Note: the PDK is modified. The flow below ran on ASAP7 with modified .lib files, in which the cells' delays, pin capacitances and power were randomly rescaled. The results are therefore not those of the original ASAP7. The other PDK files (.lef, .gds, wire RC) are unchanged.

### config.mk
export PLATFORM = asap7
export DESIGN_NAME = fetch_unit_flat
export DESIGN_NICKNAME = d
export VERILOG_FILES = /design/src/rtl/fetch_pkg.sv /design/src/rtl/fetch_unit_if.sv /design/src/rtl/fetch_fifo.sv /design/src/rtl/fetch_unit.sv /design/src/flat_wrapper.sv
export SDC_FILE = /design/constraint.sdc
export NUM_CORES = 1
export LEC_CHECK = 0
export BUFFER_PORTS_ARGS = -buffer_cell BUFx4_ASAP7_75t_R
export CORE_ASPECT_RATIO = 0.75
export CORE_MARGIN = 2
export CORE_UTILIZATION = 55
export CORNER = WC
export CTS_CLUSTER_DIAMETER = 10
export DETAILED_ROUTE_END_ITERATION = 6
export PLACE_DENSITY = 0.77
export REMOVE_ABC_BUFFERS = 1
export SLEW_MARGIN = 30
export SYNTH_ARGS = -nofsm -noshare
export SYNTH_HDL_FRONTEND = slang
export SYNTH_SLANG_ARGS = --single-unit
export WC_NLDM_LIB_FILES = /design/modified/asap7sc7p5t_AO_RVT_SS_nldm_211120.lib /design/modified/asap7sc7p5t_INVBUF_RVT_SS_nldm_220122.lib /design/modified/asap7sc7p5t_OA_RVT_SS_nldm_211120.lib /design/modified/asap7sc7p5t_SIMPLE_RVT_SS_nldm_211120.lib /design/modified/asap7sc7p5t_SEQ_RVT_SS_nldm_220123.lib
### constraint.sdc
# times in ps, capacitances in fF
create_clock -name clk -period 730 [get_ports clk]
set_clock_uncertainty 15 [all_clocks]
set_input_delay 146 -clock clk [delete_from_list [all_inputs] [get_ports clk]]
set_output_delay 146 -clock clk [all_outputs]
set_load 2 [all_outputs]
### src/rtl/fetch_pkg.sv
// Shared types and constants for the instruction fetch stage.
package fetch_pkg;

  localparam int unsigned INSTR_BYTES = 4;
  localparam logic        MEM_READ    = 1'b0;
  // Wide enough for an occupancy count of up to 16 entries.
  localparam int unsigned CNT_W       = 5;

  typedef struct packed {
    logic [31:0] pc;
    logic [31:0] instr;
  } fetch_entry_t;

  typedef enum logic {
    S_IDLE,
    S_RUN
  } fetch_state_e;

endpackage

### src/rtl/fetch_unit_if.sv
// Bus bundles for the fetch stage: the memory read port and the decode hand-off.
interface fetch_mem_if;
  logic        mem_req;
  logic        mem_gnt;
  logic [31:0] mem_addr;
  logic        mem_rw;
  logic [31:0] mem_wdata;
  logic [31:0] mem_rdata;

  modport master (output mem_req, mem_addr, mem_rw, mem_wdata,
                  input  mem_gnt, mem_rdata);
  modport slave  (input  mem_req, mem_addr, mem_rw, mem_wdata,
                  output mem_gnt, mem_rdata);
endinterface

interface fetch_instr_if;
  logic        instr_valid;
  logic        instr_ready;
  logic [31:0] instr_data;
  logic [31:0] instr_pc;

  modport master (output instr_valid, instr_data, instr_pc,
                  input  instr_ready);
  modport slave  (input  instr_valid, instr_data, instr_pc,
                  output instr_ready);
endinterface

### src/rtl/fetch_fifo.sv
// Instruction buffer: power-of-two ring of {pc, instr} entries with sync clear.
module fetch_fifo
  import fetch_pkg::*;
#(
  parameter int unsigned DEPTH = 4
) (
  input  logic             clk,
  input  logic             nreset,
  input  logic             clear,
  input  logic             push,
  input  fetch_entry_t     push_data,
  input  logic             pop,
  output fetch_entry_t     head,
  output logic             empty,
  output logic [CNT_W-1:0] count
);

  localparam int unsigned AW = $clog2(DEPTH);

  fetch_entry_t  mem [DEPTH];
  logic [AW-1:0] wr_ptr;
  logic [AW-1:0] rd_ptr;
  logic          do_push;
  logic          do_pop;

  assign empty   = (count == '0);
  assign do_pop  = pop && !empty;
  assign do_push = push && (count != CNT_W'(DEPTH));
  assign head    = mem[rd_ptr];

  // Entry storage; needs no reset since occupancy is tracked by count.
  always_ff @(posedge clk) begin
    if (do_push) mem[wr_ptr] <= push_data;
  end

  // Pointers and occupancy; clear has priority over any push/pop.
  always_ff @(posedge clk) begin
    if (!nreset || clear) begin
      wr_ptr <= '0;
      rd_ptr <= '0;
      count  <= '0;
    end else begin
      if (do_push) wr_ptr <= wr_ptr + AW'(1);
      if (do_pop)  rd_ptr <= rd_ptr + AW'(1);
      case ({do_push, do_pop})
        2'b10:   count <= count + CNT_W'(1);
        2'b01:   count <= count - CNT_W'(1);
        default: count <= count;
      endcase
    end
  end

endmodule

### src/rtl/fetch_unit.sv
// Instruction fetch stage: read-only memory master feeding a small FIFO to decode.
module fetch_unit
  import fetch_pkg::*;
#(
  parameter logic [31:0] RESET_PC = 32'h0000_0000,
  parameter int unsigned DEPTH    = 4
) (
  input  logic                 clk,
  input  logic                 nreset,
  input  logic                 fetch_en,
  input  logic                 redirect,
  input  logic [31:0]          redirect_pc,
  fetch_mem_if.master          mem,
  fetch_instr_if.master        instr
);

  fetch_state_e     state;
  fetch_state_e     state_nxt;
  logic [31:0]      pc;
  logic [31:0]      req_pc;
  logic             inflight;
  logic             drop;
  logic             grant;
  logic             push;
  logic             empty;
  logic [CNT_W-1:0] count;
  fetch_entry_t     head;
  fetch_entry_t     hold;
  fetch_entry_t     push_data;
  logic             unused_bits;

  assign unused_bits   = ^redirect_pc[1:0];
  assign mem.mem_addr  = pc;
  assign mem.mem_rw    = MEM_READ;
  assign mem.mem_wdata = '0;
  assign grant         = mem.mem_req && mem.mem_gnt;
  assign push          = inflight && !drop;
  assign push_data     = '{pc: req_pc, instr: mem.mem_rdata};

  // State register.
  always_ff @(posedge clk) begin
    if (!nreset) state <= S_IDLE;
    else         state <= state_nxt;
  end

  // Next state and request; credits count in-flight responses so the FIFO never overflows.
  always_comb begin
    state_nxt   = state;
    mem.mem_req = 1'b0;
    unique case (state)
      S_IDLE: begin
        if (fetch_en) state_nxt = S_RUN;
      end
      S_RUN: begin
        mem.mem_req = fetch_en && !redirect &&
                      ((32'(count) + 32'(inflight)) < DEPTH);
        if (!fetch_en) state_nxt = S_IDLE;
      end
      default: state_nxt = S_IDLE;
    endcase
  end

  // PC and response tracking; redirect overrides sequential advance.
  always_ff @(posedge clk) begin
    if (!nreset) begin
      pc       <= RESET_PC;
      req_pc   <= '0;
      inflight <= 1'b0;
      drop     <= 1'b0;
    end else begin
      inflight <= grant;
      drop     <= grant && redirect;
      if (grant) req_pc <= pc;
      if (redirect)   pc <= {redirect_pc[31:2], 2'b00};
      else if (grant) pc <= pc + 32'(INSTR_BYTES);
    end
  end

  // Last displayed head, shown while the FIFO is empty.
  always_ff @(posedge clk) begin
    if (!nreset)     hold <= '0;
    else if (!empty) hold <= head;
  end

  assign instr.instr_valid = !empty;
  assign instr.instr_data  = empty ? hold.instr : head.instr;
  assign instr.instr_pc    = empty ? hold.pc    : head.pc;

  // Redirect flushes the buffer, which also discards a response landing that cycle.
  fetch_fifo #(
    .DEPTH (DEPTH)
  ) u_fifo (
    .clk       (clk),
    .nreset    (nreset),
    .clear     (redirect),
    .push      (push),
    .push_data (push_data),
    .pop       (instr.instr_ready),
    .head      (head),
    .empty     (empty),
    .count     (count)
  );

endmodule

### src/flat_wrapper.sv
// flat-port wrapper written by rule: the top's interface ports become plain ports
module fetch_unit_flat import fetch_pkg::*;
#(
  parameter logic [31:0] RESET_PC = 32'h0000_0000,
  parameter int unsigned DEPTH    = 4
)
  (clk, nreset, fetch_en, redirect, redirect_pc, mem_mem_req, mem_mem_addr, mem_mem_rw, mem_mem_wdata, mem_mem_gnt, mem_mem_rdata, instr_instr_valid, instr_instr_data, instr_instr_pc, instr_instr_ready);
  fetch_mem_if mem_i ();
  fetch_instr_if instr_i ();
  input  logic clk;
  input  logic nreset;
  input  logic fetch_en;
  input  logic redirect;
  input  logic [31:0] redirect_pc;
  output wire logic [$bits(mem_i.mem_req)-1:0] mem_mem_req;
  output wire logic [$bits(mem_i.mem_addr)-1:0] mem_mem_addr;
  output wire logic [$bits(mem_i.mem_rw)-1:0] mem_mem_rw;
  output wire logic [$bits(mem_i.mem_wdata)-1:0] mem_mem_wdata;
  input wire logic [$bits(mem_i.mem_gnt)-1:0] mem_mem_gnt;
  input wire logic [$bits(mem_i.mem_rdata)-1:0] mem_mem_rdata;
  output wire logic [$bits(instr_i.instr_valid)-1:0] instr_instr_valid;
  output wire logic [$bits(instr_i.instr_data)-1:0] instr_instr_data;
  output wire logic [$bits(instr_i.instr_pc)-1:0] instr_instr_pc;
  input wire logic [$bits(instr_i.instr_ready)-1:0] instr_instr_ready;
  assign mem_mem_req = mem_i.mem_req;
  assign mem_mem_addr = mem_i.mem_addr;
  assign mem_mem_rw = mem_i.mem_rw;
  assign mem_mem_wdata = mem_i.mem_wdata;
  assign mem_i.mem_gnt = mem_mem_gnt;
  assign mem_i.mem_rdata = mem_mem_rdata;
  assign instr_instr_valid = instr_i.instr_valid;
  assign instr_instr_data = instr_i.instr_data;
  assign instr_instr_pc = instr_i.instr_pc;
  assign instr_i.instr_ready = instr_instr_ready;
  fetch_unit #(.RESET_PC(RESET_PC), .DEPTH(DEPTH)) u_core (.clk(clk), .nreset(nreset), .fetch_en(fetch_en), .redirect(redirect), .redirect_pc(redirect_pc), .mem(mem_i), .instr(instr_i));
endmodule
### asap7_excerpts/config.mk
# From asap7/config.mk (excerpt)
# A value set with ?= is a default, which the design's own settings replace.
export DONT_USE_CELLS          = *x1p*_ASAP7* *xp*_ASAP7*
export DONT_USE_CELLS          += SDF* ICG*
export PLACE_DENSITY ?= 0.60
export MIN_ROUTING_LAYER       ?= M2
export MIN_CLK_ROUTING_LAYER   ?= M4
export MAX_ROUTING_LAYER       ?= M7
### asap7_excerpts/tech.lef
# From asap7/lef/asap7_tech_1x_201209.lef (excerpt)
LAYER M2
  TYPE ROUTING ;
  DIRECTION HORIZONTAL ;
  WIDTH 0.018 ;
  PITCH 0.045 0.036 ;
END M2
LAYER M3
  TYPE ROUTING ;
  DIRECTION VERTICAL ;
  PITCH 0.036 ;
  WIDTH 0.018 ;
END M3
LAYER M4
  TYPE ROUTING ;
  DIRECTION HORIZONTAL ;
  PITCH 0.048 ;
  WIDTH 0.024 ;
END M4
LAYER M5
  TYPE ROUTING ;
  DIRECTION VERTICAL ;
  PITCH 0.048 ;
  WIDTH 0.024 ;
END M5
LAYER M6
  TYPE ROUTING ;
  DIRECTION HORIZONTAL ;
  PITCH 0.064 ;
  WIDTH 0.032 ;
END M6
LAYER M7
  TYPE ROUTING ;
  DIRECTION VERTICAL ;
  PITCH 0.064 ;
  WIDTH 0.032 ;
  TYPE ROUTING ;
  DIRECTION VERTICAL ;
END M7
# From asap7/lef/asap7sc7p5t_28_R_1x_220121a.lef (excerpt)
SITE asap7sc7p5t
  CLASS CORE ;
  SIZE 0.054 BY 0.270 ;
END asap7sc7p5t
### asap7_excerpts/setRC.tcl
# From asap7/setRC.tcl (excerpt)
# Resistance in kohm and capacitance in fF, per um of wire. Final timing uses extracted values instead.
set_layer_rc -layer M2 -resistance 4.62311E-02 -capacitance 1.84542E-01
set_layer_rc -layer M3 -resistance 3.63251E-02 -capacitance 1.53955E-01
set_layer_rc -layer M4 -resistance 2.03083E-02 -capacitance 1.89434E-01
set_layer_rc -layer M5 -resistance 1.93005E-02 -capacitance 1.71593E-01
set_layer_rc -layer M6 -resistance 1.18619E-02 -capacitance 1.76146E-01
set_layer_rc -layer M7 -resistance 1.25311E-02 -capacitance 1.47030E-01
set_wire_rc -signal -resistance 3.23151E-02 -capacitance 1.73323E-01
set_wire_rc -clock -resistance 5.13971E-02 -capacitance 1.44549E-01
### asap7_excerpts/modified/cells.lib
/* modified .lib (not the original values) */
/* An excerpt, not the whole library; the values are the modified ones that the flow read. It holds,
   for a selection of cell families, the type with the most instances after synthesis of run 1. It
   also covers part of the worst setup path after layout of run 1. Some of that path's arcs have
   their delay table, with only the index points near the path's slews and loads. Where several
   tables fit an arc's edges, the slowest sets its delay; tables that set no delay on this path are
   left out. Further tables are examples, with their first few index points only. All files have the
   units and conditions of the first. Other cells, attributes and tables are omitted. */
/* /design/modified/asap7sc7p5t_AO_RVT_SS_nldm_211120.lib (modified) */
library (asap7sc7p5t_AO_RVT_SS_nldm_211120) {
  delay_model : table_lookup;
  capacitive_load_unit (1,ff);
  leakage_power_unit : "1pW";
  time_unit : "1ps";
  voltage_unit : "1V";
  nom_voltage : 0.63;
  lu_table_template (delay_template_7x7_x1) {
    variable_1 : input_net_transition;
    variable_2 : total_output_net_capacitance;
  }
  cell (AO21x1_ASAP7_75t_R) {
    area : 0.08748;
    leakage_power () {
      value : 3063.49;
    }
    pin (Y) {
      direction : output;
      function : "(A1 * A2) + (B)";
      max_capacitance : 46.08;
    }
    pin (A1) {
      direction : input;
      capacitance : 0.380734;
    }
    pin (A2) {
      direction : input;
      capacitance : 0.390906;
    }
    pin (B) {
      direction : input;
      capacitance : 0.391564;
    }
  }
  cell (AOI21x1_ASAP7_75t_R) {
    area : 0.11664;
    pin (Y) {
      direction : output;
      function : "(!A1 * !B) + (!A2 * !B)";
      max_capacitance : 23.04;
      timing () {
        related_pin : "B";
        timing_sense : negative_unate;
        timing_type : combinational;
        when : "(A1 * !A2)";
        cell_rise (delay_template_7x7_x1) {
          index_1 ("20, 40");
          index_2 ("2.88, 5.76, 11.52");
          values ( \
            "31.8311, 49.3012, 83.8598", \
            "37.7968, 55.3897, 90.1014" \
          );
        }
      }
    }
    pin (A1) {
      direction : input;
      capacitance : 0.761793;
    }
    pin (A2) {
      direction : input;
      capacitance : 0.65516;
    }
    pin (B) {
      direction : input;
      capacitance : 0.789099;
    }
  }
}
/* /design/modified/asap7sc7p5t_INVBUF_RVT_SS_nldm_220122.lib (modified) */
library (asap7sc7p5t_INVBUF_RVT_SS_nldm_211120) {
  lu_table_template (delay_template_7x7_x1) {
    variable_1 : input_net_transition;
    variable_2 : total_output_net_capacitance;
  }
  power_lut_template (power_template_7x7_x1) {
    variable_1 : input_transition_time;
    variable_2 : total_output_net_capacitance;
  }
  cell (BUFx2_ASAP7_75t_R) {
    area : 0.0729;
    leakage_power () {
      value : 4639.31;
    }
    pin (Y) {
      direction : output;
      function : "A";
      max_capacitance : 92.16;
      internal_power () {
        related_pin : "A";
        rise_power (power_template_7x7_x1) {
          index_1 ("5, 10, 20");
          index_2 ("1.44, 2.88, 5.76");
          values ( \
            "0.138303, 0.144603, 0.149533", \
            "0.136391, 0.14248, 0.147462", \
            "0.132185, 0.137344, 0.142604" \
          );
        }
      }
    }
    pin (A) {
      direction : input;
      capacitance : 0.43559;
    }
  }
  cell (BUFx6f_ASAP7_75t_R) {
    area : 0.1458;
    pin (Y) {
      direction : output;
      function : "A";
      max_capacitance : 184.32;
      timing () {
        related_pin : "A";
        timing_sense : positive_unate;
        timing_type : combinational;
        cell_rise (delay_template_7x7_x1) {
          index_1 ("40, 80");
          index_2 ("2.88, 5.76");
          values ( \
            "40.8491, 45.5145", \
            "52.454, 57.3625" \
          );
        }
      }
    }
    pin (A) {
      direction : input;
      capacitance : 0.962546;
    }
  }
  cell (INVx1_ASAP7_75t_R) {
    area : 0.04374;
    leakage_power () {
      value : 968.806;
    }
    pin (Y) {
      direction : output;
      function : "!A";
      max_capacitance : 46.08;
    }
    pin (A) {
      direction : input;
      capacitance : 0.434075;
    }
  }
  cell (INVx2_ASAP7_75t_R) {
    area : 0.05832;
    pin (Y) {
      direction : output;
      function : "!A";
      max_capacitance : 92.16;
      timing () {
        related_pin : "A";
        timing_sense : negative_unate;
        timing_type : combinational;
        cell_fall (delay_template_7x7_x1) {
          index_1 ("20, 40");
          index_2 ("1.44, 2.88");
          values ( \
            "17.6099, 23.3463", \
            "23.7513, 31.7373" \
          );
        }
      }
    }
    pin (A) {
      direction : input;
      capacitance : 0.83202;
    }
  }
}
/* /design/modified/asap7sc7p5t_OA_RVT_SS_nldm_211120.lib (modified) */
library (asap7sc7p5t_OA_RVT_SS_nldm_211120) {
  lu_table_template (delay_template_7x7_x1) {
    variable_1 : input_net_transition;
    variable_2 : total_output_net_capacitance;
  }
  cell (OA211x2_ASAP7_75t_R) {
    area : 0.11664;
    leakage_power () {
      value : 4489.44;
    }
    pin (Y) {
      direction : output;
      function : "(A1 * B * C) + (A2 * B * C)";
      max_capacitance : 92.16;
      timing () {
        related_pin : "B";
        timing_sense : positive_unate;
        timing_type : combinational;
        when : "(A1 * A2 * C)";
        cell_fall (delay_template_7x7_x1) {
          index_1 ("10, 20");
          index_2 ("1.44, 2.88");
          values ( \
            "72.3106, 80.5903", \
            "76.5701, 84.8463" \
          );
        }
      }
    }
    pin (A1) {
      direction : input;
      capacitance : 0.362014;
    }
    pin (A2) {
      direction : input;
      capacitance : 0.385122;
    }
    pin (B) {
      direction : input;
      capacitance : 0.291954;
    }
    pin (C) {
      direction : input;
      capacitance : 0.300125;
    }
  }
}
/* /design/modified/asap7sc7p5t_SIMPLE_RVT_SS_nldm_211120.lib (modified) */
library (asap7sc7p5t_SIMPLE_RVT_SS_nldm_211120) {
  lu_table_template (delay_template_7x7_x1) {
    variable_1 : input_net_transition;
    variable_2 : total_output_net_capacitance;
  }
  power_lut_template (power_template_7x7_x1) {
    variable_1 : input_transition_time;
    variable_2 : total_output_net_capacitance;
  }
  cell (AND2x2_ASAP7_75t_R) {
    area : 0.08748;
    leakage_power () {
      value : 3365.11;
    }
    pin (Y) {
      direction : output;
      function : "(A * B)";
      max_capacitance : 92.16;
      timing () {
        related_pin : "A";
        timing_sense : positive_unate;
        timing_type : combinational;
        cell_rise (delay_template_7x7_x1) {
          index_1 ("5, 10, 20");
          index_2 ("1.44, 2.88");
          values ( \
            "29.7482, 35.713", \
            "31.2473, 37.2092", \
            "34.0012, 39.9445" \
          );
        }
      }
    }
    pin (A) {
      direction : input;
      capacitance : 0.313247;
    }
    pin (B) {
      direction : input;
      capacitance : 0.343272;
    }
  }
  cell (FAx1_ASAP7_75t_R) {
    area : 0.20412;
    leakage_power () {
      value : 7041.47;
    }
    pin (CON) {
      direction : output;
      function : "(!A * !B) + (!A * !CI) + (!B * !CI)";
      max_capacitance : 46.08;
      timing () {
        related_pin : "A";
        timing_sense : negative_unate;
        timing_type : combinational;
        cell_rise (delay_template_7x7_x1) {
          index_1 ("5, 10, 20");
          index_2 ("0.72, 1.44");
          values ( \
            "25.5412, 33.7121", \
            "27.0332, 35.229", \
            "29.6685, 37.8935" \
          );
        }
      }
    }
    pin (SN) {
      direction : output;
      function : "(A * B * !CI) + (A * !B * CI) + (!A * B * CI) + (!A * !B * !CI)";
      max_capacitance : 46.08;
    }
    pin (A) {
      direction : input;
      capacitance : 1.66461;
    }
    pin (B) {
      direction : input;
      capacitance : 1.82137;
    }
    pin (CI) {
      direction : input;
      capacitance : 1.38214;
    }
  }
  cell (NAND2x1_ASAP7_75t_R) {
    area : 0.08748;
    leakage_power () {
      value : 2590.55;
    }
    pin (Y) {
      direction : output;
      function : "(!A) + (!B)";
      max_capacitance : 46.08;
      timing () {
        related_pin : "B";
        timing_sense : negative_unate;
        timing_type : combinational;
        cell_rise (delay_template_7x7_x1) {
          index_1 ("10, 20, 40");
          index_2 ("0.72, 1.44");
          values ( \
            "11.4481, 15.5089", \
            "14.3894, 18.3022", \
            "18.9465, 24.0979" \
          );
        }
      }
      internal_power () {
        related_pin : "B";
        rise_power (power_template_7x7_x1) {
          index_1 ("5, 10, 20");
          index_2 ("0.72, 1.44, 2.88");
          values ( \
            "0.140899, 0.145306, 0.148512", \
            "0.135112, 0.14063, 0.144452", \
            "0.130619, 0.133595, 0.139167" \
          );
        }
      }
    }
    pin (A) {
      direction : input;
      capacitance : 0.860156;
    }
    pin (B) {
      direction : input;
      capacitance : 0.859733;
    }
  }
  cell (NOR2x1_ASAP7_75t_R) {
    area : 0.08748;
    leakage_power () {
      value : 2705.06;
    }
    pin (Y) {
      direction : output;
      function : "(!A * !B)";
      max_capacitance : 46.08;
      timing () {
        related_pin : "A";
        timing_sense : negative_unate;
        timing_type : combinational;
        cell_rise (delay_template_7x7_x1) {
          index_1 ("5, 10");
          index_2 ("0.72, 1.44");
          values ( \
            "10.3191, 13.7602", \
            "11.5268, 14.9934" \
          );
        }
      }
    }
    pin (A) {
      direction : input;
      capacitance : 0.940205;
    }
    pin (B) {
      direction : input;
      capacitance : 0.955654;
    }
  }
  cell (OR3x1_ASAP7_75t_R) {
    area : 0.08748;
    leakage_power () {
      value : 1718.49;
    }
    pin (Y) {
      direction : output;
      function : "(A) + (B) + (C)";
      max_capacitance : 46.08;
      timing () {
        related_pin : "A";
        timing_sense : positive_unate;
        timing_type : combinational;
        cell_rise (delay_template_7x7_x1) {
          index_1 ("5, 10");
          index_2 ("0.72, 1.44, 2.88");
          values ( \
            "23.2935, 29.1945, 40.5022", \
            "25.4052, 31.3352, 42.6962" \
          );
        }
      }
    }
    pin (A) {
      direction : input;
      capacitance : 0.505245;
    }
    pin (B) {
      direction : input;
      capacitance : 0.470031;
    }
    pin (C) {
      direction : input;
      capacitance : 0.47051;
    }
  }
  cell (TIELOx1_ASAP7_75t_R) {
    area : 0.04374;
    leakage_power () {
      value : 3.27125;
    }
    pin (L) {
      direction : output;
      function : "0";
    }
  }
  cell (XNOR2x2_ASAP7_75t_R) {
    area : 0.16038;
    leakage_power () {
      value : 7379.91;
    }
    pin (Y) {
      direction : output;
      function : "(A * B) + (!A * !B)";
      max_capacitance : 92.16;
      timing () {
        related_pin : "A";
        timing_sense : positive_unate;
        timing_type : combinational;
        when : "B";
        cell_rise (delay_template_7x7_x1) {
          index_1 ("5, 10, 20");
          index_2 ("1.44, 2.88");
          values ( \
            "32.5482, 38.5549", \
            "33.8989, 39.9078", \
            "36.5612, 42.5591" \
          );
        }
      }
    }
    pin (A) {
      direction : input;
      capacitance : 0.775884;
    }
    pin (B) {
      direction : input;
      capacitance : 0.73856;
    }
  }
}
/* /design/modified/asap7sc7p5t_SEQ_RVT_SS_nldm_220123.lib (modified) */
library (asap7sc7p5t_SEQ_RVT_SS_nldm_220123) {
  lu_table_template (delay_template_7x7) {
    variable_1 : input_net_transition;
    variable_2 : total_output_net_capacitance;
  }
  power_lut_template (passive_power_template_7x1) {
    variable_1 : input_transition_time;
  }
  cell (DFFHQNx1_ASAP7_75t_R) {
    area : 0.2916;
    leakage_power () {
      value : 3840.85;
    }
    pin (QN) {
      direction : output;
      function : "IQN";
      max_capacitance : 46.08;
    }
    pin (CLK) {
      direction : input;
      capacitance : 0.428772;
      internal_power () {
        when : "(!D * !QN)";
        fall_power (passive_power_template_7x1) {
          index_1 ("5, 10, 20");
          values ( \
            "0.352016, 0.350375, 0.34718" \
          );
        }
      }
    }
    pin (D) {
      direction : input;
      capacitance : 0.503737;
    }
    ff (IQN,IQNN) {
      clocked_on : "CLK";
      next_state : "!D";
    }
  }
  cell (DFFHQNx3_ASAP7_75t_R) {
    area : 0.32076;
    pin (QN) {
      direction : output;
      function : "IQN";
      max_capacitance : 92.16;
      timing () {
        related_pin : "CLK";
        timing_sense : non_unate;
        timing_type : rising_edge;
        cell_fall (delay_template_7x7) {
          index_1 ("20, 40");
          index_2 ("1.44, 2.88, 5.76, 11.52");
          values ( \
            "99.4403, 106.651, 118.229, 135.465", \
            "105.889, 113.114, 124.681, 141.913" \
          );
        }
      }
    }
    pin (CLK) {
      direction : input;
      capacitance : 0.429575;
    }
    pin (D) {
      direction : input;
      capacitance : 0.504038;
    }
    ff (IQN,IQNN) {
      clocked_on : "CLK";
      next_state : "!D";
    }
  }
}
The following results are with the modified .lib, not the original.
Yosys cells after proc, flatten, opt, wreduce, memory -nomap -nowiden:

Memory sizes are Yosys's and may differ from the RTL's. A register that Yosys moved wholly into a read port is not among the register bits.
Index checks and enable logic that the tools add are counted.

* flip-flop bits (word level): 140
* bits in writable memories: 256
* input port bits: 70
* output and inout port bits: 131
* word-level logic and storage cells: 50
* memories: 1

* add/sub/neg operators: 6
* $lt $le $gt $ge: 1
* eq/ne operators: 3
* multiplexer cells: 11
* bitwise logic cells: 1
* reductions and logical operators: 16

Memories
* u_core.u_fifo.mem: words 4, width 64, read ports 1, clocked after memory_dff 1, wr ports 1, RTL line fetch_fifo.sv:20 `fetch_entry_t mem [DEPTH];`

Operators by type and width (count)
* $mux 32: 4
* $add 32x3->32 const B: 1
* $lt 32x3->1 const B: 1
* $pmux 5 s2: 1
* $logic_and 1x1->1: 7
* $add 5x1->6: 1
* $add 5x1->5 const B: 1
* $logic_not 5->1: 1
* $ne 5x3->1 const B: 1
* $sub 5x1->5 const B: 1
* $add 2x1->2 const B: 2
* $logic_not 1->1: 4
* $mux 1: 4
* $mux 2: 2
* $reduce_bool 2->1: 2
* $eq 2x1->1 const B: 1
* $eq 2x2->1 const B: 1
* $reduce_or 2->1: 1
* $logic_or 1x1->1: 1
* $not 1->1: 1

Depth between registers and ports, before layout:

Gate-level depths: netlist of run 1.

* word-level depth: 7
* depth in mapped cells: 13
* mapped depth without buffers: 11

Cells and area by module:

From an unflattened synthesis of run 1, not the netlist that was laid out.

* cells, all modules: 2561
* area, all modules: 296.703 um^2

Modules (own cells, without submodules)
* fetch_fifo: instances 1, cells an instance 1714, area an instance 197.734 um^2, seq. area each 77.857 um^2
* fetch_unit: instances 1, cells an instance 847, area an instance 98.969 um^2, seq. area each 36.742 um^2

Worst setup path before layout of run 1:

No wires, ideal clock.

* path type: flip-flop to output port
* start point: reg u_core.u_fifo.count[2]
* end point: out instr_instr_data[22]
* arrival: 465.9 ps
* path slack: 103.1 ps
* cell stages (with the launch flop): 9
* path through: DFFHQNx1 -> AND3x1 -> AND3x1 -> BUFx2 -> INVx1 -> BUFx2 -> BUFx3 -> OA211x2 -> AOI21x1

* word-level cells in the longest chain between the ends: 2

Ends and longest elaborated chain
* start: declaration: RTL line fetch_fifo.sv:15 `output logic [CNT_W-1:0] count`
* start signal: assignment: RTL line fetch_fifo.sv:46 `2'b10: count <= count + CNT_W'(1);`
* start signal: assignment: RTL line fetch_fifo.sv:47 `2'b01: count <= count - CNT_W'(1);`
* start signal: assignment: RTL line fetch_fifo.sv:48 `default: count <= count;`
* $logic_not 5->1: RTL line fetch_fifo.sv:26 `assign empty = (count == '0);`
* $mux 32: RTL line fetch_unit.sv:86 `assign instr.instr_data = empty ? hold.instr : head.instr;`
* end: declaration: RTL line flat_wrapper.sv:22 `output wire logic [$bits(instr_i.instr_data)-1:0] instr_instr_data;`

No other way between the ends.

Use of the excerpt's cells after synthesis of run 1:

Instances and area
* BUFx2: count 472, area of all instances 34.409 um^2
* DFFHQNx1: count 383, area of all instances 111.683 um^2
* NAND2x1: count 220, area of all instances 19.246 um^2
* AO21x1: count 204, area of all instances 17.846 um^2
* INVx1: count 200, area of all instances 8.748 um^2
* AND2x2: count 178, area of all instances 15.571 um^2
* OA211x2: count 157, area of all instances 18.312 um^2
* NOR2x1: count 112, area of all instances 9.798 um^2
* AOI21x1: count 73, area of all instances 8.515 um^2
* OR3x1: count 21, area of all instances 1.837 um^2
* XNOR2x2: count 10, area of all instances 1.604 um^2
* BUFx6f: count 3, area of all instances 0.437 um^2
* FAx1: count 2, area of all instances 0.408 um^2
* INVx2: count 2, area of all instances 0.117 um^2
* TIELOx1: count 1, area of all instances 0.044 um^2
* types not in the excerpt (23): count 232, area of all instances 24.524 um^2
* total: count 2270, area of all instances 273.098 um^2

Slew, load and delay along the final worst setup path of run 1:

With extracted wires. A load is pins plus wire; the timer also models wire resistance, so a delay can differ from the table's value at that load.

* path type: flip-flop to output port
* clock arrival at the launching flip-flop: 160.0 ps

Arcs
* DFFHQNx3: timing arc CLK -> QN, edges rise -> fall, wire delay to the input 0.0 ps, input slew 27.2 ps, fanout 3, load 4.48 fF, cell delay 115.3 ps
* BUFx12f: timing arc A -> Y, edges fall -> fall, wire delay to the input 0.2 ps, input slew 55.5 ps, fanout 8, load 15.85 fF, cell delay 56.1 ps
* BUFx12f: timing arc A -> Y, edges fall -> fall, wire delay to the input 1.8 ps, input slew 31.0 ps, fanout 10, load 13.14 fF, cell delay 45.3 ps
* NAND2x1: timing arc B -> Y, edges fall -> rise, wire delay to the input 2.1 ps, input slew 26.9 ps, fanout 1, load 0.36 fF, cell delay 13.8 ps
* OA211x2: timing arc B -> Y, edges rise -> rise, wire delay to the input 0.0 ps, input slew 19.0 ps, fanout 1, load 0.92 fF, cell delay 53.6 ps
* INVx2: timing arc A -> Y, edges rise -> fall, wire delay to the input 0.1 ps, input slew 24.7 ps, fanout 1, load 0.34 fF, cell delay 14.3 ps
* OA211x2: timing arc B -> Y, edges fall -> fall, wire delay to the input 0.0 ps, input slew 11.8 ps, fanout 1, load 0.88 fF, cell delay 69.9 ps
* AOI21x1: timing arc B -> Y, edges fall -> rise, wire delay to the input 0.1 ps, input slew 28.2 ps, fanout 2, load 3.04 fF, cell delay 35.0 ps
* BUFx6f: timing arc A -> Y, edges rise -> rise, wire delay to the input 0.9 ps, input slew 53.4 ps, fanout 1, load 2.26 fF, cell delay 43.7 ps

* arrival: 612.4 ps
* data required time: 569.0 ps
* path slack: -43.4 ps

The following results are with the modified .lib, not the original.
==> reports/results.ini, run 1 <==
[timing]
rsz0062_at_grt=true
whs_ps=12.6
tightest_slew_ps=207
hold_violations=0
maxSlewViolCount=0
period_needed_ps=773
fmax_mhz=1290
fin_crit_sh_pct=106
maxSlewHeadroom_pct=35.2
layout_setup_ws_ps=-43.4
setup-violations-final=62
tns_ps=-2038

[setup_path]
cp.arrival_ps=612
worst-setup-path-type=reg -> out
path_max_fanout=10
worstReg2RegStart=u_core.mem.mem_addr[3]$_SDFFE_PN0P_
worstPathRequired_ps=569
start_kind=register
cp-end-kind=primary output

[finish]
area_growth_pct=4.00
nets=2151
drive_gt1_share_pct=39.0
antennaDiodeCount=0
final_cells=2269

[floorplanning]
core_um2=485
die_area_um2=693
rows=70
die_w_um=29.7
die_h_um=23.3
ios=201
initial_core_util_pct=56.3

[detailed_routing]
totalWireLength_um=5470
avgRoutedWirePerCell_um=2.41
drc=0
vias_per_cell=7.49
first_pass_iters=4
drt_iter0_drc=389
vias=17000
final_antenna_net_count=0

[pwr]
peakVddDrop_uv=1800
total_power_uw=1060
leakagePower_uw=8.11
power.density_nw_per_um2=3740

[grt]
grt_usage_pct=9.15
grt_max_degree=66
overflow=0
grt_pass1_wl_um=8330
grt_pass1_vias=15500

[place]
dp_hpwl_um=3400
placedCellCount=2197
io_buffers=161
place.gp.congestion=0.553
post-place-ws_ps=62.0

[yosys]
yosys_warnings=1
ys_types=38
syn_area_um2=273
ys_ff_latch=383
synth_top_flop_cell=DFFHQNx1
synth.avg_cell_area_um2=0.120
yosysSeqAreaShare_pct=40.9
synthCells=2270
synth-async-reset-ratio_pct=0

[run_status]
violations=negative setup slack
status=finished with violations

[cts]
root_buffer=BUFx8
cts.htree.levels=1
clock_latency_ps=166
cts_made_buffers=23
clock-sinks=383
cts_tree=built
clk_path_buf_depth=3
holdBufCountCts=0
clkTransAtPathRegs_ps=29

[min_path]
worstHoldStart=redirect_pc[2]
hold_class=in -> reg

[run]
max-cap-violations=0

==> area by class of cell <==
class	count	area, µm²
Timing Repair inverter	1	0.0583
Multi-Input combinational cell	1197	117
Fill cell	2492	201
Clock buffer	23	6.94
Sequential cell	383	112
Inverter	202	9.71
Clock inverter	16	1.56
Tap cell	176	5.13
Tie cell	37	1.62
Timing Repair Buffer	234	30.5
==> routing by layer <==
| layer | share of wire [%] | global-route usage [%] | vias up | wire, µm |
|---|---|---|---|---|
| M6 | 0 | 0 | 0 | 0 |
| M4 | 9.2 | 1.99 | 219 | 501 |
| M5 | 5.2 | 2.71 | 2 | 283 |
| M3 | 46 | 18.2 | 977 | 2540 |
| M7 | 0 | 0 | - | 0 |
| M1 | - | - | 6576 | - |
| M2 | 39 | 21.6 | 9214 | 2140 |
==> kinds of logic after synthesis <==
group | after synthesis | share of synthesized area (%)
buffers and inverters | 689 | 16.4
AOI/OAI and AO/OA | 597 | 22.7
and+or+nand+nor | 583 | 18.9
DFF | 383 | 40.9
xor gates and xnor gates | 15 | 0.908
adders and majority gates | 2 | 0.149
other | 1 | 0.0160
==> cells in the mapped netlist (3+ instances only) <==
cell type	count	share of area (%)
OR2x4	3	0.13
AND5x1	3	0.13
OA21x2	137	5.1
XNOR2x1	5	0.32
BUFx2	472	13
AO22x1	4	0.19
OAI21x1	3	0.13
NOR2x1	112	3.6
AO32x1	13	0.56
BUFx3	11	0.35
OR3x1	21	0.67
OR2x2	9	0.29
NAND2x1	220	7.0
DFFHQNx1	383	41
AND4x1	3	0.11
AOI21x1	73	3.1
OA211x2	157	6.7
AO21x1	204	6.5
AND2x2	178	5.7
BUFx6f	3	0.16
INVx1	200	3.2
OR4x1	4	0.15
XNOR2x2	10	0.59
AND3x1	21	0.67
OR4x2	3	0.13
==> critical path, stage by stage, from the launching register on <==
cell and delay, ps:
DFFHQNx3 115, BUFx12f 56, BUFx12f 45, NAND2x1 14, OA211x2 54, INVx2 14
OA211x2 70, AOI21x1 35, BUFx6f 44
==> path summary, 6_finish.rpt <==
check	end	slack, ps	cells after the start
hold / removal	u_core.mem.mem_addr[2]$_SDFFE_PN0P_	13	3
hold reg to reg	u_core.u_fifo.mem[1][63]$_DFFE_PP_	53	1
setup reg to reg	u_core.mem.mem_addr[30]$_SDFFE_PN0P_	119	6
setup / recovery	instr_instr_pc[8]	-43	8
==> report_power, final <==
part / leakage, µW / internal [µW] / switching (µW)
Combinational: 6.40 / 173 / 96.0
Clock: 0.394 / 168 / 160
Sequential: 1.32 / 432 / 24.7
Total: 8.11 / 773 / 281
==> state kept, by name, summed over array words and instances (netlist names), named ones only <==
signal / count
u_core.hold: 62
u_core.inflight: 1
u_core.mem.mem_addr: 30
u_core.req_pc: 30
u_core.state: 1
u_core.u_fifo.count: 5
u_core.u_fifo.mem: 248
u_core.u_fifo.rd_ptr: 2
u_core.u_fifo.wr_ptr: 2
==> per-stage QoR <==
stage	util [%]	instance area [µm²]
after CTS	58.1	282
final	58.6	284
after global placement	54.7	265
after global routing	58.6	284
after detailed placement	54.8	266
after floorplan	-	239
==> placed cells by master, fill, tap and decap left out, types with 78 or more instances in the layout <==
cell type  count
BUFx4        100
OA211x2      157
AND2x2       178
DFFHQNx1     381
INVx1        167
NOR2x1       112
NAND2x1      219
BUFx6f        78
AO21x1       204
OA21x2       137
==> what timing repair did <==
action	in CTS	in global routing
setup endpoints to repair	62	62
gates resized for setup	176	35
pin swaps	1	5
setup buffers	10	4
gates cloned	13	2
(Power assumes the default switching activity.)
==> inputs of run 2 (changes only) <==
PLACE_DENSITY = 0.89   (was 0.77)
The following results are with the modified .lib, not the original.
==> run 2 against run 1 <==
The run still ends with negative setup slack unresolved. Clock power is 2% lower. Combinational power hardly changed. Cell count is 0.13% lower. Critical endpoint is now instr_instr_pc[25].
==> reports/results.ini, run 2 (synthesis results as in run 1) <==
[pwr]
power_switching_uw=278
seq_power_share_pct=43.4
clkPwrFrac_pct=30.7
power.density_nw_per_um2=3730
switching_share_pct=26.3
peakVddDrop_uv=1560
leakagePower_uw=8.08
p_int_uw=770
total_power_uw=1060
power_frac_comb_pct=25.9

[place]
post-place-ws_ps=48.8
dp_hpwl_um=3540
place.gp.congestion=0.562
placed_area_um2=266
io_buffers=161

[cts]
cts_tree=built
clock-sinks=383
cts.htree.levels=1
clk_path_buf_depth=3
clock_latency_ps=165
clkTransAtPathRegs_ps=31
root_buffer=BUFx8
cts_made_buffers=23

[min_path]
whs_path_depth=3
hold-path-endpoint=u_core.mem.mem_addr[2]$_SDFFE_PN0P_
worstHoldStart=redirect_pc[2]
hold_class=in -> reg

[timing]
tightest_slew_ps=206
hold_violations=0
fmax_mhz=1290
layout_setup_ws_ps=-44.5
whs_ps=18.7
maxSlewViolCount=0
rsz0062_at_grt=true
setup-violations-final=62
maxSlewHeadroom_pct=35.7
fin_crit_sh_pct=106
period_needed_ps=775

[finish]
nets=2149
layout_commonest_cell=DFFHQNx1
reg_top3=u_core.u_fifo.mem (248), u_core.hold (62)
nFillCells=2248
multi_input_area_um2=117
mostFrequentLayoutCells=DFFHQNx1, NAND2x1, AO21x1
drive_gt1_share_pct=38.8
final_cell_area_um2=283
register_area_um2=112
antennaDiodeCount=0
largest_register_ffs=248
top_register=u_core.u_fifo.mem
area_growth_pct=3.66

[detailed_routing]
first_pass_iters=4
drc=0
totalWireLength_um=5420
final_antenna_net_count=0
vias_per_cell=7.54
vias=17100
avgRoutedWirePerCell_um=2.39
drt_iter0_drc=460

[floorplanning]
die_area_um2=693
die_w_um=29.7
initial_core_util_pct=56.3
die_h_um=23.3
core_um2=485
rows=70
ios=201

[setup_path]
worstPathRequired_ps=569
start_kind=register
cp_num_buf_inv=4
path_delay_family=compound AO/OA/AOI/OAI gates
path_cells=BUFx12f, BUFx12f, NAND2x2, OA211x2, INVx2, OA211x2, AOI21x1, BUFx6f
cp.arrival_ps=614
worst-setup-path-type=reg -> out
r2r_slack_ps=120
slowest_stage=DFFHQNx3
slowest_delay_ps=121
cp-end-kind=primary output
path_max_fanout=7
crit_cells=8
reg2reg_depth=6
reg2reg_to=u_core.mem.mem_addr[30]$_SDFFE_PN0P_
worstReg2RegStart=u_core.mem.mem_addr[17]$_SDFFE_PN0P_

[grt]
overflow=0
grt_usage_pct=9.04
grt_pass1_wl_um=8290
grt_pass1_vias=15700
grt_max_degree=71

[run_status]
status=finished with violations
violations=negative setup slack

[run]
max-cap-violations=0

[run 2: changes by cell type in the layout (fill, tap and decap cells not counted), moves of 2 or more]
cell | before | now
BUFx4f | 8 | 18
BUFx6f | 78 | 71
INVx1 | 167 | 171
INVx2 | 41 | 37
BUFx3 | 27 | 24
BUFx12f | 19 | 17
INVx5 | 0 | 2
NAND2x1 | 219 | 217
NAND2x2 | 1 | 3
[run 2: metal layers]
layer | vias to the layer above | part of all wire [%] | routed length (µm) | global-route usage [%]
M7 | - | 0 | 0 | 0
M6 | 0 | 0 | 0 | 0
M5 | 0 | 4.3 | 232 | 2.03
M4 | 221 | 11 | 608 | 2.31
M3 | 1101 | 49 | 2650 | 19.1
M2 | 9182 | 36 | 1930 | 20.3
M1 | 6571 | - | - | -
[run 2: tightest hold or removal path: cells and delay by family]
| kind | cells | cell delay, ps |
|---|---|---|
| compound gates | 1 | 14 |
| buf+inv | 1 | 42 |
| simple gates | 1 | 16 |
[run 2: layout make-up]
cell class / count / share of cell area [%]
Inverter: 202 / 3.34
Timing Repair inverter: 1 / 0.0258
Timing Repair Buffer: 232 / 10.6
Tie cell: 37 / 0.572
Tap cell: 176 / 1.81
Clock buffer: 23 / 2.45
Multi-Input combinational cell: 1197 / 41.3
Sequential cell: 383 / 39.5
Clock inverter: 15 / 0.417
[run 2: what timing repair did]
action                                  in CTS  in global routing
pin swaps                                   10                 12
hold buffers                                 0                  0
resized for setup                          181                 26
endpoints found under the setup margin      62                 62
gates cloned                                12                  1
setup buffers                                9                  1
[run 2: power by group through the flow]
stage	Sequential, µW	Combinational, µW	Clock [µW]
after CTS	459	272	326
after global routing	460	287	340
final	459	274	324
after floorplan	469	180	0
after detailed placement	472	248	0
after global placement	471	245	0
[run 2: worst max-delay path by stage]
| stage | from | endpoint | slack (ps) |
|---|---|---|---|
| 6_report | register | instr_instr_pc[25] | -45 |
| 3_5_place_dp | u_core.u_fifo.count[2]$_SDFFE_PP0P_ | instr_instr_pc[9] | 49 |
| 5_1_grt | register | instr_instr_pc[28] | -66 |
| 2_1_floorplan | register | instr_instr_data[0] | -1147 |
| 4_1_cts | register | instr_instr_pc[11] | -54 |
| 3_3_place_gp | u_core.u_fifo.count[2]$_SDFFE_PP0P_ | instr_instr_pc[9] | 55 |
[run 2: per-stage QoR]
stage	std cells	TNS (ps)	utilization, %
finish	2266	-2153	58.4
floorplan	1819	-151759	-
detailed placement	2201	0	54.8
global placement	2199	0	54.7
CTS	2260	-2853	58.0
global route	2266	-3464	58.4
==> inputs of run 3 (changes only) <==
ABC_AREA = 1   (was default)
PLACE_DENSITY = 0.88   (was 0.89)
The following results are with the modified .lib, not the original.
==> run 3 against run 2 <==
The run still ends with negative setup slack unresolved. Synthesized cell count shrank 2.6%. Wire length grew 0.89%. Combinational power decreased by 12%. Highest routed layer unchanged. Register-to-register slack got worse by 18 ps.
==> reports/results.ini, run 3 <==
[yosys]
yosys_warnings=1
synth_top_flop_cell=DFFHQNx1
yosysMostFrequentCell=AO21x1
synthCells=2211
synth-async-reset-ratio_pct=0
synth_area_leaders=DFFHQNx1, AO21x1, NOR2x1, BUFx6f, BUFx2
synth.avg_cell_area_um2=0.130
ys_ff_latch=383
ys_types=25
yosysTopAreaCell=DFFHQNx1
ys_top_cells_by_count=AO21x1, DFFHQNx1, NOR2x1
synth_top_area_share_pct=38.8
yosysSeqAreaShare_pct=38.8
syn_area_um2=288

[timing]
fmax_mhz=1360
hold_violations=0
tightest_slew_ps=201
maxSlewViolCount=0
setup-violations-final=12
rsz0062_at_grt=true
fin_crit_sh_pct=101
maxSlewHeadroom_pct=37.3
layout_setup_ws_ps=-4.97
period_needed_ps=735

[finish]
register_area_um2=112
antennaDiodeCount=0
largest_register_ffs=248
drive_gt1_share_pct=17.2
utilization_pct=54.4
final_cells=2242
area_growth_pct=-3.18
top_register=u_core.u_fifo.mem
reg_top3=u_core.u_fifo.mem (248), u_core.hold (62)
nets=2116
mostFrequentLayoutCells=AO21x1, DFFHQNx1, NOR2x1
nFillCells=2327
layout_commonest_cell=AO21x1
multi_input_area_um2=121

[pwr]
power.density_nw_per_um2=3700
peakVddDrop_uv=2200
p_int_uw=740
leakagePower_uw=6.94
switching_share_pct=27.5
power_frac_comb_pct=23.4
power_switching_uw=284
seq_power_share_pct=43.2
clkPwrFrac_pct=33.3
total_power_uw=1030

[place]
place.gp.congestion=0.549
io_buffers=161
placedCellCount=2182
dp_hpwl_um=3470

[setup_path]
start_kind=register
cp.arrival_ps=574
worstReg2RegStart=u_core.u_fifo.count[2]$_SDFFE_PP0P_
cp-startpoint=u_core.u_fifo.count[0]$_SDFFE_PP0P_
reg2reg_depth=14
path_max_fanout=63
worst-setup-path-type=reg -> out
cp-end-kind=primary output
worstPathRequired_ps=569

[floorplanning]
die_area_um2=724
rows=72
initial_core_util_pct=56.2
ios=201
die_h_um=23.8
core_um2=512
die_w_um=30.4

[cts]
clock-sinks=383
clkTransAtPathRegs_ps=29
cts.htree.levels=1
cts_tree=built
root_buffer=BUFx8
clk_path_buf_depth=3
cts_made_buffers=23
clock_latency_ps=170
holdBufCountCts=0

[min_path]
whs_path_depth=3
hold_class=in -> reg
worstHoldStart=redirect_pc[4]

[detailed_routing]
final_antenna_net_count=0
first_pass_iters=4
vias=16700
avgRoutedWirePerCell_um=2.44
vias_per_cell=7.47
drc=0
drt_iter0_drc=449
totalWireLength_um=5470

[grt]
grt_pass1_wl_um=8230
grt_usage_pct=8.58
grt_pass1_vias=15400
grt_max_degree=125
overflow=0

[run_status]
violations=negative setup slack
status=finished with violations

[run]
max-cap-violations=0

==> run 3: worst paths after layout <==
kind	to	slack (ps)
setup / recovery	instr_instr_pc[29]	-5
hold reg to reg	u_core.req_pc[3]$_SDFFE_PN0P_	53
hold / removal	u_core.mem.mem_addr[4]$_SDFFE_PN0P_	12
setup reg to reg	u_core.u_fifo.count[3]$_SDFFE_PP0P_	103
==> run 3: metrics by stage <==
stage	hold slack (ps)	area, µm²	setup TNS, ps	setup slack (ps)
6_report	12.3	279	-38.1	-4.97
5_1_grt	1.97	279	-459	-20.5
4_1_cts	6.74	275	0	1.46
3_5_place_dp	53.4	264	0	103
3_3_place_gp	52.7	263	0	115
2_1_floorplan	51.0	238	-172505	-657
==> run 3: what timing repair did <==
item,CTS,global route
gates resized for setup,24,40
pin swaps,1,1
cloned,2,3
setup buffers,4,1
endpoints found under the setup margin,63,63
==> run 3: layer usage <==
| metal | wire length, µm | track usage, % |
|---|---|---|
| M7 | 0 | 0 |
| M6 | 0 | 0 |
| M5 | 172 | 1.51 |
| M4 | 724 | 2.89 |
| M3 | 2510 | 16.7 |
| M2 | 2060 | 20.6 |
==> run 3: cell families (layout without fill, tap and decap cells) <==
kind of cell             after synthesis  after routing  synth area share (%)
buffers and inverters                523            337                  19.3
AO/OA/AOI/OAI                        643            643                  20.8
flip-flops                           383            383                  38.8
XOR/XNOR                              12             12                 0.669
adder cells (fa/ha/maj)                2              2                 0.142
AND/OR/NAND/NOR                      647            647                  20.3
other                                  1             37                0.0152
==> run 3: worst max-delay path: stages, from the launching register on <==
cell      delay [ps]
DFFHQNx1          82
AND3x1            62
BUFx10            67
AND3x1            72
NOR2x1            17
BUFx4             54
==> run 3: area by class of cell <==
type | instances | area share [%]
Timing Repair Buffer | 207 | 9.10
Tie cell | 37 | 0.581
Inverter | 87 | 1.46
Clock inverter | 19 | 1.05
Tap cell | 181 | 1.89
Multi-Input combinational cell | 1304 | 43.3
Clock buffer | 23 | 2.49
Sequential cell | 383 | 40.1
Timing Repair inverter | 1 | 0.0366
==> run 3: power groups by stage <==
stage | registers (µW) | clock network [µW] | logic, µW
2_1_floorplan | 457 | 0 | 164
3_3_place_gp | 458 | 0 | 233
3_5_place_dp | 459 | 0 | 235
4_1_cts | 445 | 347 | 240
5_1_grt | 447 | 360 | 255
6_report | 445 | 344 | 242
